==> src/rtl/rv32_pkg.sv <==
// rv32_pkg: shared widths, fetch increment and fetch state encoding for the RV32I front end
package rv32_pkg;
  localparam int XLEN = 32;
  localparam int INSTR_W = 32;
  localparam int IMM_FIELD_W = 25;
  localparam logic [XLEN-1:0] PC_INC = 32'd4;
  typedef enum logic [1:0] {IDLE, FETCH, FLUSH, HALT} fetch_state_t;
endpackage

==> src/rtl/sync_fifo.sv <==
// sync_fifo: power-of-two depth FIFO with flush; push while full is accepted only alongside a pop
module sync_fifo #(
  parameter int W = 32,
  parameter int D = 2,
  localparam int AW = $clog2(D),
  localparam int CW = AW + 1
) (
  input  logic          clk,
  input  logic          rst,
  input  logic          push,
  input  logic [W-1:0]  din,
  input  logic          pop,
  input  logic          flush,
  output logic [W-1:0]  dout,
  output logic [CW-1:0] count
);
  logic [W-1:0] mem_q [D];
  logic [AW-1:0] wr_q, wr_d, rd_q, rd_d;
  logic [CW-1:0] count_q, count_d;
  logic do_push, do_pop;
  // next pointers and occupancy; flush wins over any push or pop
  always_comb begin
    do_pop = pop && count_q != '0;
    do_push = push && (count_q != CW'(D) || do_pop);
    wr_d = flush ? '0 : wr_q + AW'(do_push);
    rd_d = flush ? '0 : rd_q + AW'(do_pop);
    count_d = flush ? '0 : count_q + CW'(do_push) - CW'(do_pop);
  end
  // pointer and count registers
  always_ff @(posedge clk) begin
    if (rst) begin
      wr_q <= '0;
      rd_q <= '0;
      count_q <= '0;
    end else begin
      wr_q <= wr_d;
      rd_q <= rd_d;
      count_q <= count_d;
    end
  end
  // storage needs no reset; it is only observed while count is non-zero
  always_ff @(posedge clk) begin
    if (do_push && !flush) mem_q[wr_q] <= din;
  end
  assign dout = mem_q[rd_q];
  assign count = count_q;
endmodule

==> src/rtl/inst_fetch.sv <==
// inst_fetch: RV32I fetch stage; optional misaligned-redirect trap under FETCH_MISALIGN_CHECK_EN
module inst_fetch
  import rv32_pkg::*;
#(
  parameter logic [XLEN-1:0] RESET_PC = '0,
  parameter int FIFO_DEPTH = 2
) (
  input  logic                   clk,
  input  logic                   rst,
  output logic                   imem_req_valid,
  input  logic                   imem_req_ready,
  output logic [XLEN-1:0]        imem_req_addr,
  input  logic                   imem_rsp_valid,
  input  logic [INSTR_W-1:0]     imem_rsp_data,
  input  logic                   redirect_valid,
  input  logic [XLEN-1:0]        redirect_pc,
  output logic                   dec_valid,
  input  logic                   dec_ready,
  output logic [INSTR_W-1:0]     dec_instr,
  output logic [XLEN-1:0]        dec_pc,
  output logic [IMM_FIELD_W-1:0] dec_imm_field
`ifdef FETCH_MISALIGN_CHECK_EN
  ,
  output logic                   fetch_misalign
`endif
);
  localparam int CW = $clog2(FIFO_DEPTH) + 1;
  fetch_state_t state_q, state_d;
  logic [XLEN-1:0] pc_q, pc_d, tgt, shadow_pc;
  logic [CW-1:0] drop_q, drop_d, out_cnt, buf_cnt;
  logic [XLEN+INSTR_W-1:0] head;
  logic req_hs, rsp_live, rsp_any, dec_hs, mis;
`ifdef FETCH_MISALIGN_CHECK_EN
  logic misalign_q;
  assign fetch_misalign = misalign_q;
`endif
  // request gating, drop bookkeeping and next state; a pop this cycle frees a slot so L=1 streams at full rate
  always_comb begin
    tgt = redirect_pc & ~32'd3;
`ifdef FETCH_MISALIGN_CHECK_EN
    mis = redirect_valid && redirect_pc[1:0] != 2'b00;
`else
    mis = 1'b0;
`endif
    dec_valid = buf_cnt != '0;
    dec_hs = dec_valid && dec_ready;
    imem_req_valid = state_q == FETCH && !redirect_valid && (out_cnt + buf_cnt - CW'(dec_hs) < CW'(FIFO_DEPTH));
    imem_req_addr = pc_q;
    req_hs = imem_req_valid && imem_req_ready;
    rsp_any = imem_rsp_valid && (drop_q != '0 || out_cnt != '0);
    rsp_live = imem_rsp_valid && drop_q == '0 && out_cnt != '0;
    pc_d = redirect_valid ? tgt : req_hs ? pc_q + PC_INC : pc_q;
    drop_d = redirect_valid ? drop_q + out_cnt + CW'(req_hs) - CW'(rsp_any)
                            : drop_q - CW'(imem_rsp_valid && drop_q != '0);
    state_d = redirect_valid ? (mis ? HALT : drop_d != '0 ? FLUSH : FETCH)
            : state_q == IDLE ? FETCH
            : (state_q == FLUSH && drop_d == '0) ? FETCH : state_q;
    dec_instr = dec_valid ? head[INSTR_W-1:0] : '0;
    dec_pc = dec_valid ? head[XLEN+INSTR_W-1:INSTR_W] : '0;
    dec_imm_field = dec_instr[31:7];
  end
  // fetch state machine with PC, drop counter and misalign pulse
  always_ff @(posedge clk) begin
    if (rst) begin
      state_q <= IDLE;
      pc_q <= RESET_PC;
      drop_q <= '0;
`ifdef FETCH_MISALIGN_CHECK_EN
      misalign_q <= 1'b0;
`endif
    end else begin
      state_q <= state_d;
      pc_q <= pc_d;
      drop_q <= drop_d;
`ifdef FETCH_MISALIGN_CHECK_EN
      misalign_q <= mis;
`endif
    end
  end
  sync_fifo #(.W(XLEN+INSTR_W), .D(FIFO_DEPTH)) u_buf (
    .clk(clk), .rst(rst), .push(rsp_live && !redirect_valid), .din({shadow_pc, imem_rsp_data}),
    .pop(dec_hs), .flush(redirect_valid), .dout(head), .count(buf_cnt)
  );
  sync_fifo #(.W(XLEN), .D(FIFO_DEPTH)) u_shadow (
    .clk(clk), .rst(rst), .push(req_hs), .din(pc_q),
    .pop(rsp_live), .flush(redirect_valid), .dout(shadow_pc), .count(out_cnt)
  );
  a_rsp_expected: assert property (@(posedge clk) disable iff (rst)
    imem_rsp_valid |-> (drop_q != '0 || out_cnt != '0));
endmodule

==> config.mk <==
export PLATFORM = ihp-sg13g2
export DESIGN_NAME = inst_fetch
export DESIGN_NICKNAME = d
export VERILOG_FILES = /design/src/rtl/rv32_pkg.sv /design/src/rtl/sync_fifo.sv /design/src/rtl/inst_fetch.sv
export SDC_FILE = /design/constraint.sdc
export NUM_CORES = 1
export LEC_CHECK = 0
export BUFFER_PORTS_ARGS = -buffer_cell sg13g2_buf_2
export CAP_MARGIN = 10
export CORE_MARGIN = 24
export CORE_UTILIZATION = 62
export DETAILED_ROUTE_END_ITERATION = 8
export PLACE_DENSITY = 0.95
export RECOVER_POWER = 100
export SLEW_MARGIN = 15
export SYNTH_ARGS = -nofsm -noshare
export SYNTH_HDL_FRONTEND = slang
export SYNTH_SLANG_ARGS = --single-unit
==> constraint.sdc <==
create_clock -name clk -period 4.91 [get_ports clk]
set_input_delay 1.2275 -clock clk [delete_from_list [all_inputs] [get_ports clk]]
set_output_delay 1.2275 -clock clk [all_outputs]
set_load 0.05 [all_outputs]
==> results of run 1 <==
layout make-up:
cell class                      count  area (µm²)
Sequential cell                   226       11100
Multi-Input combinational cell    800        8450
Fill cell                        1364        8160
Timing Repair Buffer              297        2270
Clock buffer                       42        1710
Tie cell                          230        1670
Inverter                           20         109
Yosys cell counts:
cell | instances | share of area (%)
mux2_2 | 1 | 0.095
o21ai_1 | 68 | 2.9
nor3_1 | 10 | 0.43
or3_1 | 4 | 0.24
inv_1 | 20 | 0.52
and3_1 | 4 | 0.24
nand4_1 | 7 | 0.36
mux2_1 | 127 | 11
a21o_1 | 6 | 0.36
or2_1 | 10 | 0.43
a21oi_2 | 2 | 0.14
tielo | 1 | 0.034
a21oi_1 | 162 | 7.0
nand3_1 | 18 | 0.77
a22oi_1 | 14 | 0.72
buf_1 | 100 | 3.4
nand2b_1 | 71 | 3.1
buf_4 | 8 | 0.55
buf_16 | 3 | 0.65
dfrbpq_1 | 226 | 52
nor2b_1 | 39 | 1.7
or4_1 | 1 | 0.069
and2_1 | 11 | 0.47
xnor2_1 | 5 | 0.34
nor4_2 | 4 | 0.41
and4_1 | 16 | 1.1
nor4_1 | 20 | 1.0
nand2_1 | 113 | 3.9
nor2_2 | 3 | 0.15
tiehi | 1 | 0.034
buf_2 | 23 | 0.99
xor2_1 | 2 | 0.14
buf_8 | 8 | 0.89
a221oi_1 | 9 | 0.62
nor2_1 | 63 | 2.2
nor3_2 | 3 | 0.23
nor2b_2 | 1 | 0.060
nand3b_1 | 6 | 0.36
sequential cells by signal, summed over array words and instances (netlist names):
name and flops:
u_buf.mem_q 124, u_shadow.mem_q 60, imem_req_addr 30, drop_q 2, state_q 2, u_buf.count 2
u_shadow.count 2, u_buf.rd_q 1, u_buf.wr_q 1, u_shadow.rd_q 1, u_shadow.wr_q 1
final timing paths:
check             slack, ns               start  cells past startpoint                 end
hold / removal         0.28  u_buf.mem_q[1][60]                      2  u_buf.mem_q[1][60]
setup / recovery       1.19           dec_ready                      6      imem_req_valid
hold reg to reg        0.28  u_buf.mem_q[1][60]                      2  u_buf.mem_q[1][60]
setup reg to reg       2.37   u_shadow.count[1]                      9  u_buf.mem_q[0][17]
power by group through the flow:
stage / clock, W / combinational [W] / sequential [W]
final: 0.00166 / 0.000332 / 0.00282
after global routing: 0.00173 / 0.000366 / 0.00284
after CTS: 0.00167 / 0.000328 / 0.00282
after detailed placement: 0 / 0.000317 / 0.00284
after global placement: 0 / 0.000300 / 0.00283
after floorplan: 0 / 0.000233 / 0.00283
worst reg2reg max path, stage by stage (launching register included):
cell	delay, ns
dfrbpq_1	0.27
buf_1	0.21
or2_1	0.12
nand3_1	0.11
nand3b_1	0.29
nor2_1	0.41
buf_1	0.27
buf_1	0.24
buf_1	0.29
mux2_1	0.22
cells by family (layout without fill, tap and decap cells):
| kind of cell | Yosys count | count (layout) | synth area share [%] |
|---|---|---|---|
| AO/OA/AOI/OAI | 261 | 261 | 11.7 |
| XOR/XNOR | 7 | 7 | 0.482 |
| buffers and inverters | 162 | 359 | 7.04 |
| flip-flops | 226 | 226 | 52.5 |
| multiplexers | 128 | 128 | 11.0 |
| other | 2 | 230 | 0.0688 |
| AND/OR/NAND/NOR | 404 | 404 | 17.2 |
per-layer routing:
metal / track usage [%] / routed length [µm]
Metal2: 29.3 / 24600
Metal3: 15.8 / 18800
Metal4: 0.545 / 2480
Metal5: 0 / 9
stage by stage:
step           utilization [%]  worst slack [ns]
2_1_floorplan                -              1.56
3_3_place_gp              71.4              1.35
3_5_place_dp              71.4              1.34
4_1_cts                   76.5              1.34
5_1_grt                   75.6              1.12
6_report                  75.6              1.19
==> run metrics, run 1 <==
delay-heaviest family, CP simple AND/OR/NAND/NOR gates; Clock Skew 0.0117 ns; initial antenna violation count 0; WL/cell 28.4 µm; unrepaired setup endpoints after global routing no; sequential group share of total power 58.6%; total track usage 11.0%; FF+latch count, synth 226; Clock power frac 34.5%; n_diodes 0; I/O pins 193; Placed Instances 1,573; Max Freq 0.269 GHz; PwrDens 190 nW/µm²; CP Cell Sequence buf_1, nor2b_1, mux2_1, o21ai_1, and4_1, buf_1; CP Max Fanout 8; die footprint 54,000 µm²; DP Wirelength 33,900 µm; fin nets 1,683; clock-pin slew on the worst setup and hold paths 0.02 ns; Comb power frac 6.9%; Remaining Overflow, GRT 0; Slew @ Worst Pin 0.674 ns; H-Tree Depth 3; Worst VDD drop 5.70 mV; hold-fix buffers at CTS 0; CP most frequent cell buf_1; Die Y 232 µm; Final ANT Viol Nets 0; Post-route DRC 0; largest net degree at the start of global routing 9; Worst Hold Class register to register; Internal 0.00399 W; Yosys warnings 1; final count of hold timing violations 0; Clock Tree Root buf_8; Pre-antenna DRT Iters 4; share of cells above drive strength 1 6.81%; most frequent cells in the layout buf_1, dfrbpq_1, tiehi; Leak Pwr 678 nW; Synth Cell Area 21,100 µm²; Post-Syn Instances 1,190; num tapcells 0; synth unique cells 38; status complete, no violations; post_cts resized 0; NetSw 0.000821 W; CP max stage cell o21ai_1; Area growth syn-to-layout 19.9%; Final setup viols 0; number of DRC markers in iteration 0 815; Mean Syn Cell Area 17.7 µm²; max incr delay on CP 0.30 ns; Vias 9,884; Port-buffer cells 186; Worst Setup Path Type input port to output port; core area 33,400 µm²; most common cell after layout, fill and taps aside buf_1; total CTS buffers 38; Worst setup EP type output port; Die Width 232 µm; total chip power 0.00481 W; Tcrit/Tclk final 75.8%; Max Slew Vio Count 0; CTS Buffer Depth 3; max cap viols 0; Starting Density 63.1%; Final min period 3.72 ns; total wire length 45,900 µm; postcts setup bufs 0; max_slew headroom 73.1%; clk sink count 226; max-fanout violation count 0; vias in the first global route 9,682; vias per std cell 6.12; Row Count 48; CP Launch Type input port; Skew-Pair Late Insertion Delay 0.29 ns; Fin Hold WS 0.280 ns; placed instance area 23,900 µm²; Setup TNS 0 ns; final cell count without fillers 1,615; CTS tree built; WP data arrival 2.50 ns; Critical path buffers and inverters 2; Final Cell Area 25,300 µm²; first-pass GRT wire length 70,300 µm; sw frac 17.1%; CP Data Required Time 3.68 ns; Final Wtd Congestion 0.586; Seq/Total Area, Yosys 52.5%
Note: power is estimated with default switching activity, not from simulation.
==> inputs of run 2 (changes only) <==
--- a/config.mk
+++ b/config.mk
@@ -5,12 +5,13 @@
 export SDC_FILE = /design/constraint.sdc
 export NUM_CORES = 1
 export LEC_CHECK = 0
+export ABC_AREA = 1
 export BUFFER_PORTS_ARGS = -buffer_cell sg13g2_buf_2
 export CAP_MARGIN = 10
 export CORE_MARGIN = 24
-export CORE_UTILIZATION = 62
+export CORE_UTILIZATION = 57
 export DETAILED_ROUTE_END_ITERATION = 8
-export PLACE_DENSITY = 0.95
+export PLACE_DENSITY = 0.9
 export RECOVER_POWER = 100
 export SLEW_MARGIN = 15
 export SYNTH_ARGS = -nofsm -noshare
==> constraint.sdc (replaced) <==
create_clock -name clk -period 3.8 [get_ports clk]
set_input_delay 0.95 -clock clk [delete_from_list [all_inputs] [get_ports clk]]
set_output_delay 0.95 -clock clk [all_outputs]
set_load 0.05 [all_outputs]
==> run 2 against run 1 <==
Critical path depth up 10. First-iteration DRC count down 39%. Power increased by 35%. Hold slack improved by 0.0068 ns. Combinational power is 64% higher. Sequential share of layout area up 1.5 points. Wire length shrank 14%. Highest routed layer unchanged. Core utilization fell by 3.1 points.
==> run metrics, run 2 <==
status complete, no violations; area of the multi-input gates 6930 µm²; Synth Cell Area 19,700 µm²; max cap viols 0; WL Metal2 20,900 µm; final count of hold timing violations 0; Starting Density 58.5%; max reg flops 124; Leak Pwr 736 nW; sequential group share of total power 59.0%; largest net degree at the start of global routing 9; fill count 1,489; Remaining Overflow, GRT 0; Post-route DRC 0; share of cells above drive strength 1 7.13%; clk sink count 226; unrepaired setup endpoints after global routing no; hold-fix buffers at CTS 0; I/O pins 193; total track usage 9.48%; Die Y 234 µm; Seq/Total Area, Yosys 56.2%; Yosys top cell area share 56.2%; CP Launch Type register; Clock Tree Root buf_8; vias in the first global route 9,327; NetSw 0.00116 W; number of DRC markers in iteration 0 497; sw frac 17.8%; Max Freq 0.314 GHz; CTS tree built; FF+latch count, synth 226; Area growth syn-to-layout 24.0%; Die Width 234 µm; WL/cell 23.8 µm; synth unique cells 28; Setup TNS 0 ns; Mean Syn Cell Area 16.3 µm²; most frequent cells in the layout dfrbpq_1, tiehi, buf_1; CP Max Fanout 5; Internal 0.00535 W; Slew @ Worst Pin 0.350 ns; Final Wtd Congestion 0.587; initial antenna violation count 0; vias per std cell 5.53; WP data arrival 3.35 ns; Worst Hold Class register to register; Metal4 wire length 1150 µm; CTS Buffer Depth 3; Tcrit/Tclk final 83.8%; register area 11,100 µm²; Metal3 Wirelength 17,400 µm; PwrDens 267 nW/µm²; Row Count 48; H-Tree Depth 3; Max Slew Vio Count 0; Worst VDD drop 6.25 mV; clock-pin slew on the worst setup and hold paths 0.02 ns; Worst setup EP type register; post_cts resized 0; max_slew headroom 86.1%; Largest Register u_buf.mem_q; Final min period 3.18 ns; DP Wirelength 30,200 µm; postcts setup bufs 0; most frequent cell after synthesis dfrbpq_1; Skew-Pair Late Insertion Delay 0.29 ns; Pre-antenna DRT Iters 4; total wire length 39,400 µm; CP Data Required Time 3.96 ns; top cells by area, synth dfrbpq_1, o21ai_1, a21oi_1, mux2_1, nand2_1; Clock power frac 32.7%; Worst Setup Path Type register to register; Placed Instances 1,614; Synth top cells by count dfrbpq_1, inv_1, o21ai_1; cell type with the largest total area after synthesis dfrbpq_1; Port-buffer cells 186; core area 33,700 µm²; Vias 9,150; final cell count without fillers 1,656; Yosys warnings 1; die footprint 54,700 µm²; total chip power 0.00652 W; commonest register cell after synthesis dfrbpq_1; fin nets 1,724; total CTS buffers 38; first-pass GRT wire length 61,800 µm; n_diodes 0; num tapcells 0; Post-Syn Instances 1,208; Comb power frac 8.3%; Clock Skew 0.00304 ns; max-fanout violation count 0; Final setup viols 0; Final ANT Viol Nets 0
[run 2: changes by cell type in the layout (fill, tap and decap cells not counted), sizes merged, moves of 10 or more]
cell / change
and2: -10
nor2: +51
nor2b: -37
nand2b: -67
inv: +131
xnor2: +10
nand2: +27
nor4: -24
or2: -10
and4: -16
mux2: -68
a21oi: -31
a221oi: +22
o21ai: +80
[run 2: metal layers]
metal | share of wire (%) | vias to the layer above | GRT usage, %
Metal2 | 53 | 4113 | 24.0
Metal5 | 0.018 | - | 0
Metal1 | - | 4816 | -
Metal4 | 2.9 | 2 | 0.0717
Metal3 | 44 | 219 | 14.9
[run 2: stage by stage]
stage	cell area, µm²	util [%]	worst slack (ns)	hold slack [ns]
2_1_floorplan	21400	-	1.12	0.268
5_1_grt	24400	72.5	0.232	0.295
3_3_place_gp	23000	68.1	1.01	0.276
4_1_cts	24700	73.2	0.832	0.289
3_5_place_dp	23000	68.1	0.873	0.281
6_report	24400	72.5	0.615	0.286
[run 2: worst max-delay path, stage by stage, from the launching register on]
cell	delay [ns]
dfrbpq_1	0.21
nand2_2	0.10
nor3_1	0.24
nand4_1	0.34
nor3_2	0.15
nand4_1	0.24
nor3_1	0.21
nand4_1	0.33
nor3_2	0.17
nand3_1	0.21
nor3_2	0.14
nand3_1	0.24
nor3_2	0.15
nand2_1	0.10
nand2_1	0.05
nand3_1	0.09
a21oi_2	0.07
[run 2: final timing paths]
kind                            to             startpoint  slack, ns  depth (start not counted)
max              imem_req_addr[31]       imem_req_addr[3]       0.62                         16
min          u_shadow.mem_q[0][25]  u_shadow.mem_q[0][25]       0.29                          2
max reg2reg      imem_req_addr[31]       imem_req_addr[3]       0.62                         16
min reg2reg  u_shadow.mem_q[0][25]  u_shadow.mem_q[0][25]       0.29                          2
[run 2: power groups by stage]
stage	combinational [W]	clock [W]	sequential [W]
finish	0.000543	0.00213	0.00384
global route	0.000608	0.00223	0.00387
CTS	0.000542	0.00215	0.00384
detailed placement	0.000525	0	0.00386
global placement	0.000494	0	0.00385
floorplan	0.000367	0	0.00385
[run 2: cell type report]
cell class              instances  area share, %
repair buffers                291           9.13
tie cells                     230           6.83
flip-flops and latches        226           45.3
multi-input cells             716           28.4
inverters                     151           3.38
clock buffers                  42           6.99
[run 2: kinds of logic (layout without fill, tap and decap cells)]
family,after synthesis,in the layout,synth area share [%]
xor gates and xnor gates,16,16,1.18
muxes,60,60,5.52
and+or+nand+nor,307,307,12.1
buffers and inverters,264,484,8.51
AOI/OAI and AO/OA,333,333,16.4
other,2,230,0.0737
DFF,226,226,56.2
==> inputs of run 3 (changes only) <==
--- a/config.mk
+++ b/config.mk
@@ -9,9 +9,9 @@
 export BUFFER_PORTS_ARGS = -buffer_cell sg13g2_buf_2
 export CAP_MARGIN = 10
 export CORE_MARGIN = 24
-export CORE_UTILIZATION = 57
+export CORE_UTILIZATION = 51
 export DETAILED_ROUTE_END_ITERATION = 8
-export PLACE_DENSITY = 0.9
+export PLACE_DENSITY = 0.85
 export RECOVER_POWER = 100
 export SLEW_MARGIN = 15
 export SYNTH_ARGS = -nofsm -noshare
==> constraint.sdc (replaced) <==
create_clock -name clk -period 2.7 [get_ports clk]
set_input_delay 0.675 -clock clk [delete_from_list [all_inputs] [get_ports clk]]
set_output_delay 0.675 -clock clk [all_outputs]
set_load 0.05 [all_outputs]
==> run 3 against run 2 <==
Combinational power up 39%. First-iteration DRC count grew 7.2%. Highest routed layer is now Metal4. Global-route usage decreased by 1.1 points. Maximum frequency grew 29%. Wire length down 0.94%.
==> run metrics, run 3 (synthesis results as in run 2) <==
max-fanout violation count 0; share of cells above drive strength 1 14.3%; WP data arrival 2.64 ns; final count of hold timing violations 0; Slew @ Worst Pin 0.427 ns; I/O pins 193; Worst Reg-to-Reg Cells 17; Tcrit/Tclk final 91.6%; Clock Tree Root buf_8; vias in the first global route 9,299; CP Data Required Time 2.86 ns; Row Count 51; vias per std cell 5.40; Die Width 245 µm; clock-pin slew on the worst setup and hold paths 0.02 ns; hold-fix buffers at CTS 0; Hold EP u_buf.mem_q[1][19]; Worst VDD drop 7.84 mV; max incr delay on CP 0.21 ns; Worst Min Path Start u_buf.mem_q[1][19]; Area growth syn-to-layout 26.5%; PwrDens 368 nW/µm²; reg2reg end imem_req_addr[29]; Max Freq 0.404 GHz; Clock Skew 0.00490 ns; Vias 9,108; Critical path buffers and inverters 2; Final Wtd Congestion 0.565; Final setup viols 0; Port-buffer cells 186; total chip power 0.00917 W; fin nets 1,756; sw frac 17.7%; NetSw 0.00162 W; max cap viols 0; Worst Setup Path Type register to register; Pre-antenna DRT Iters 4; first-pass GRT wire length 60,000 µm; Max Slew Vio Count 0; Final Cell Area 24,900 µm²; most frequent cells in the layout tiehi, dfrbpq_1, buf_2; Remaining Overflow, GRT 0; CP Max Fanout 4; Final ANT Viol Nets 0; reg-to-reg startpoint imem_req_addr[3]; Skew-Pair Late Insertion Delay 0.29 ns; fill count 1,814; CP Cell Sequence nand2_2, nor3_2, nand4_1, nor3_2, nand4_1, nor3_2, nand4_1, nor3_2, nand3_1, nor3_2, nand3_1, buf_2, nor2_1, inv_1, nand2_1, nand3_1, a21oi_1; delay-heaviest family, CP simple AND/OR/NAND/NOR gates; Comb power frac 8.3%; number of DRC markers in iteration 0 533; Final min period 2.47 ns; n_diodes 0; CP Launch Type register; total track usage 8.41%; unrepaired setup endpoints after global routing yes; Leak Pwr 966 nW; CP max stage cell nand4_1; Worst setup EP type register; Post-route DRC 0; num tapcells 0; DP Wirelength 30,500 µm; Worst Hold Class register to register; Internal 0.00754 W; total wire length 39,000 µm; placed instance area 23,100 µm²; max reg flops 124; clk sink count 226; Setup TNS 0 ns; WL/cell 23.1 µm; CTS Buffer Depth 3; status complete, no violations; most common cell after layout, fill and taps aside tiehi; Largest Register u_buf.mem_q; die footprint 59,800 µm²; largest net degree at the start of global routing 9; post-route worst setup slack 0.226 ns; CTS tree built; core area 37,800 µm²; Die Y 245 µm; R2R Setup Slk 0.23 ns; total CTS buffers 38; Starting Density 52.1%; sequential group share of total power 59.1%; CP most frequent cell nor3_2; Clock power frac 32.7%; H-Tree Depth 3; initial antenna violation count 0; Worst Hold Depth 2; worst slack at placement 0.261 ns; max_slew headroom 83.0%
-- run 3: changes by cell type in the layout (fill, tap and decap cells not counted), sizes merged --
cell	delta
buf	+32
-- run 3: repair_timing --
action / CTS / global route
gates resized for setup: 0 / 5
setup endpoints to repair: 0 / 4
setup buffers: 0 / 13
-- run 3: layer usage --
| metal | part of all wire (%) | vias to the layer above | wire (µm) | track usage, % |
|---|---|---|---|---|
| Metal1 | - | 4873 | - | - |
| Metal2 | 52 | 4064 | 20400 | 20.9 |
| Metal3 | 45 | 171 | 17500 | 13.5 |
| Metal4 | 2.8 | 0 | 1070 | 0 |
| Metal5 | 0 | - | 0 | 0 |
-- run 3: worst max path at each step --
stage | endpoint | startpoint | cells past startpoint
after floorplan | imem_req_addr[31] | imem_req_addr[3] | 17
after global placement | u_buf.mem_q[1][54] | imem_rsp_valid | 10
after detailed placement | imem_req_addr[29] | imem_req_addr[5] | 17
after CTS | imem_req_addr[29] | imem_req_addr[5] | 17
after global routing | imem_req_addr[28] | imem_req_addr[3] | 16
final | imem_req_addr[29] | imem_req_addr[3] | 17
-- run 3: area by class of cell --
cell class / count / area, µm² / share of cell area (%)
clock buffer: 42 / 1710 / 6.85
inverter: 151 / 827 / 3.32
sequential: 226 / 11100 / 44.4
multi-input combinational: 716 / 6950 / 27.9
tie: 230 / 1670 / 6.69
timing repair buffer: 323 / 2710 / 10.8
-- run 3: through the flow --
stage / hold slack [ns] / util [%] / std cells
4_1_cts: 0.289 / 65.7 / 1675
3_5_place_dp: 0.281 / 61.2 / 1633
5_1_grt: 0.299 / 65.9 / 1688
2_1_floorplan: 0.268 / - / 1436
6_report: 0.286 / 65.9 / 1688
3_3_place_gp: 0.277 / 61.2 / 1633
-- run 3: power by group through the flow --
stage	Sequential (W)	Combinational, W	Clock (W)
6_report	0.00541	0.000757	0.00300
5_1_grt	0.00545	0.000854	0.00315
4_1_cts	0.00541	0.000753	0.00303
3_5_place_dp	0.00544	0.000741	0
3_3_place_gp	0.00542	0.000698	0
2_1_floorplan	0.00542	0.000517	0
-- run 3: tightest hold or removal path: stages, from the launching register on --
cell and delay [ns]:
dfrbpq_1 0.17, nand2_1 0.04, o21ai_1 0.04
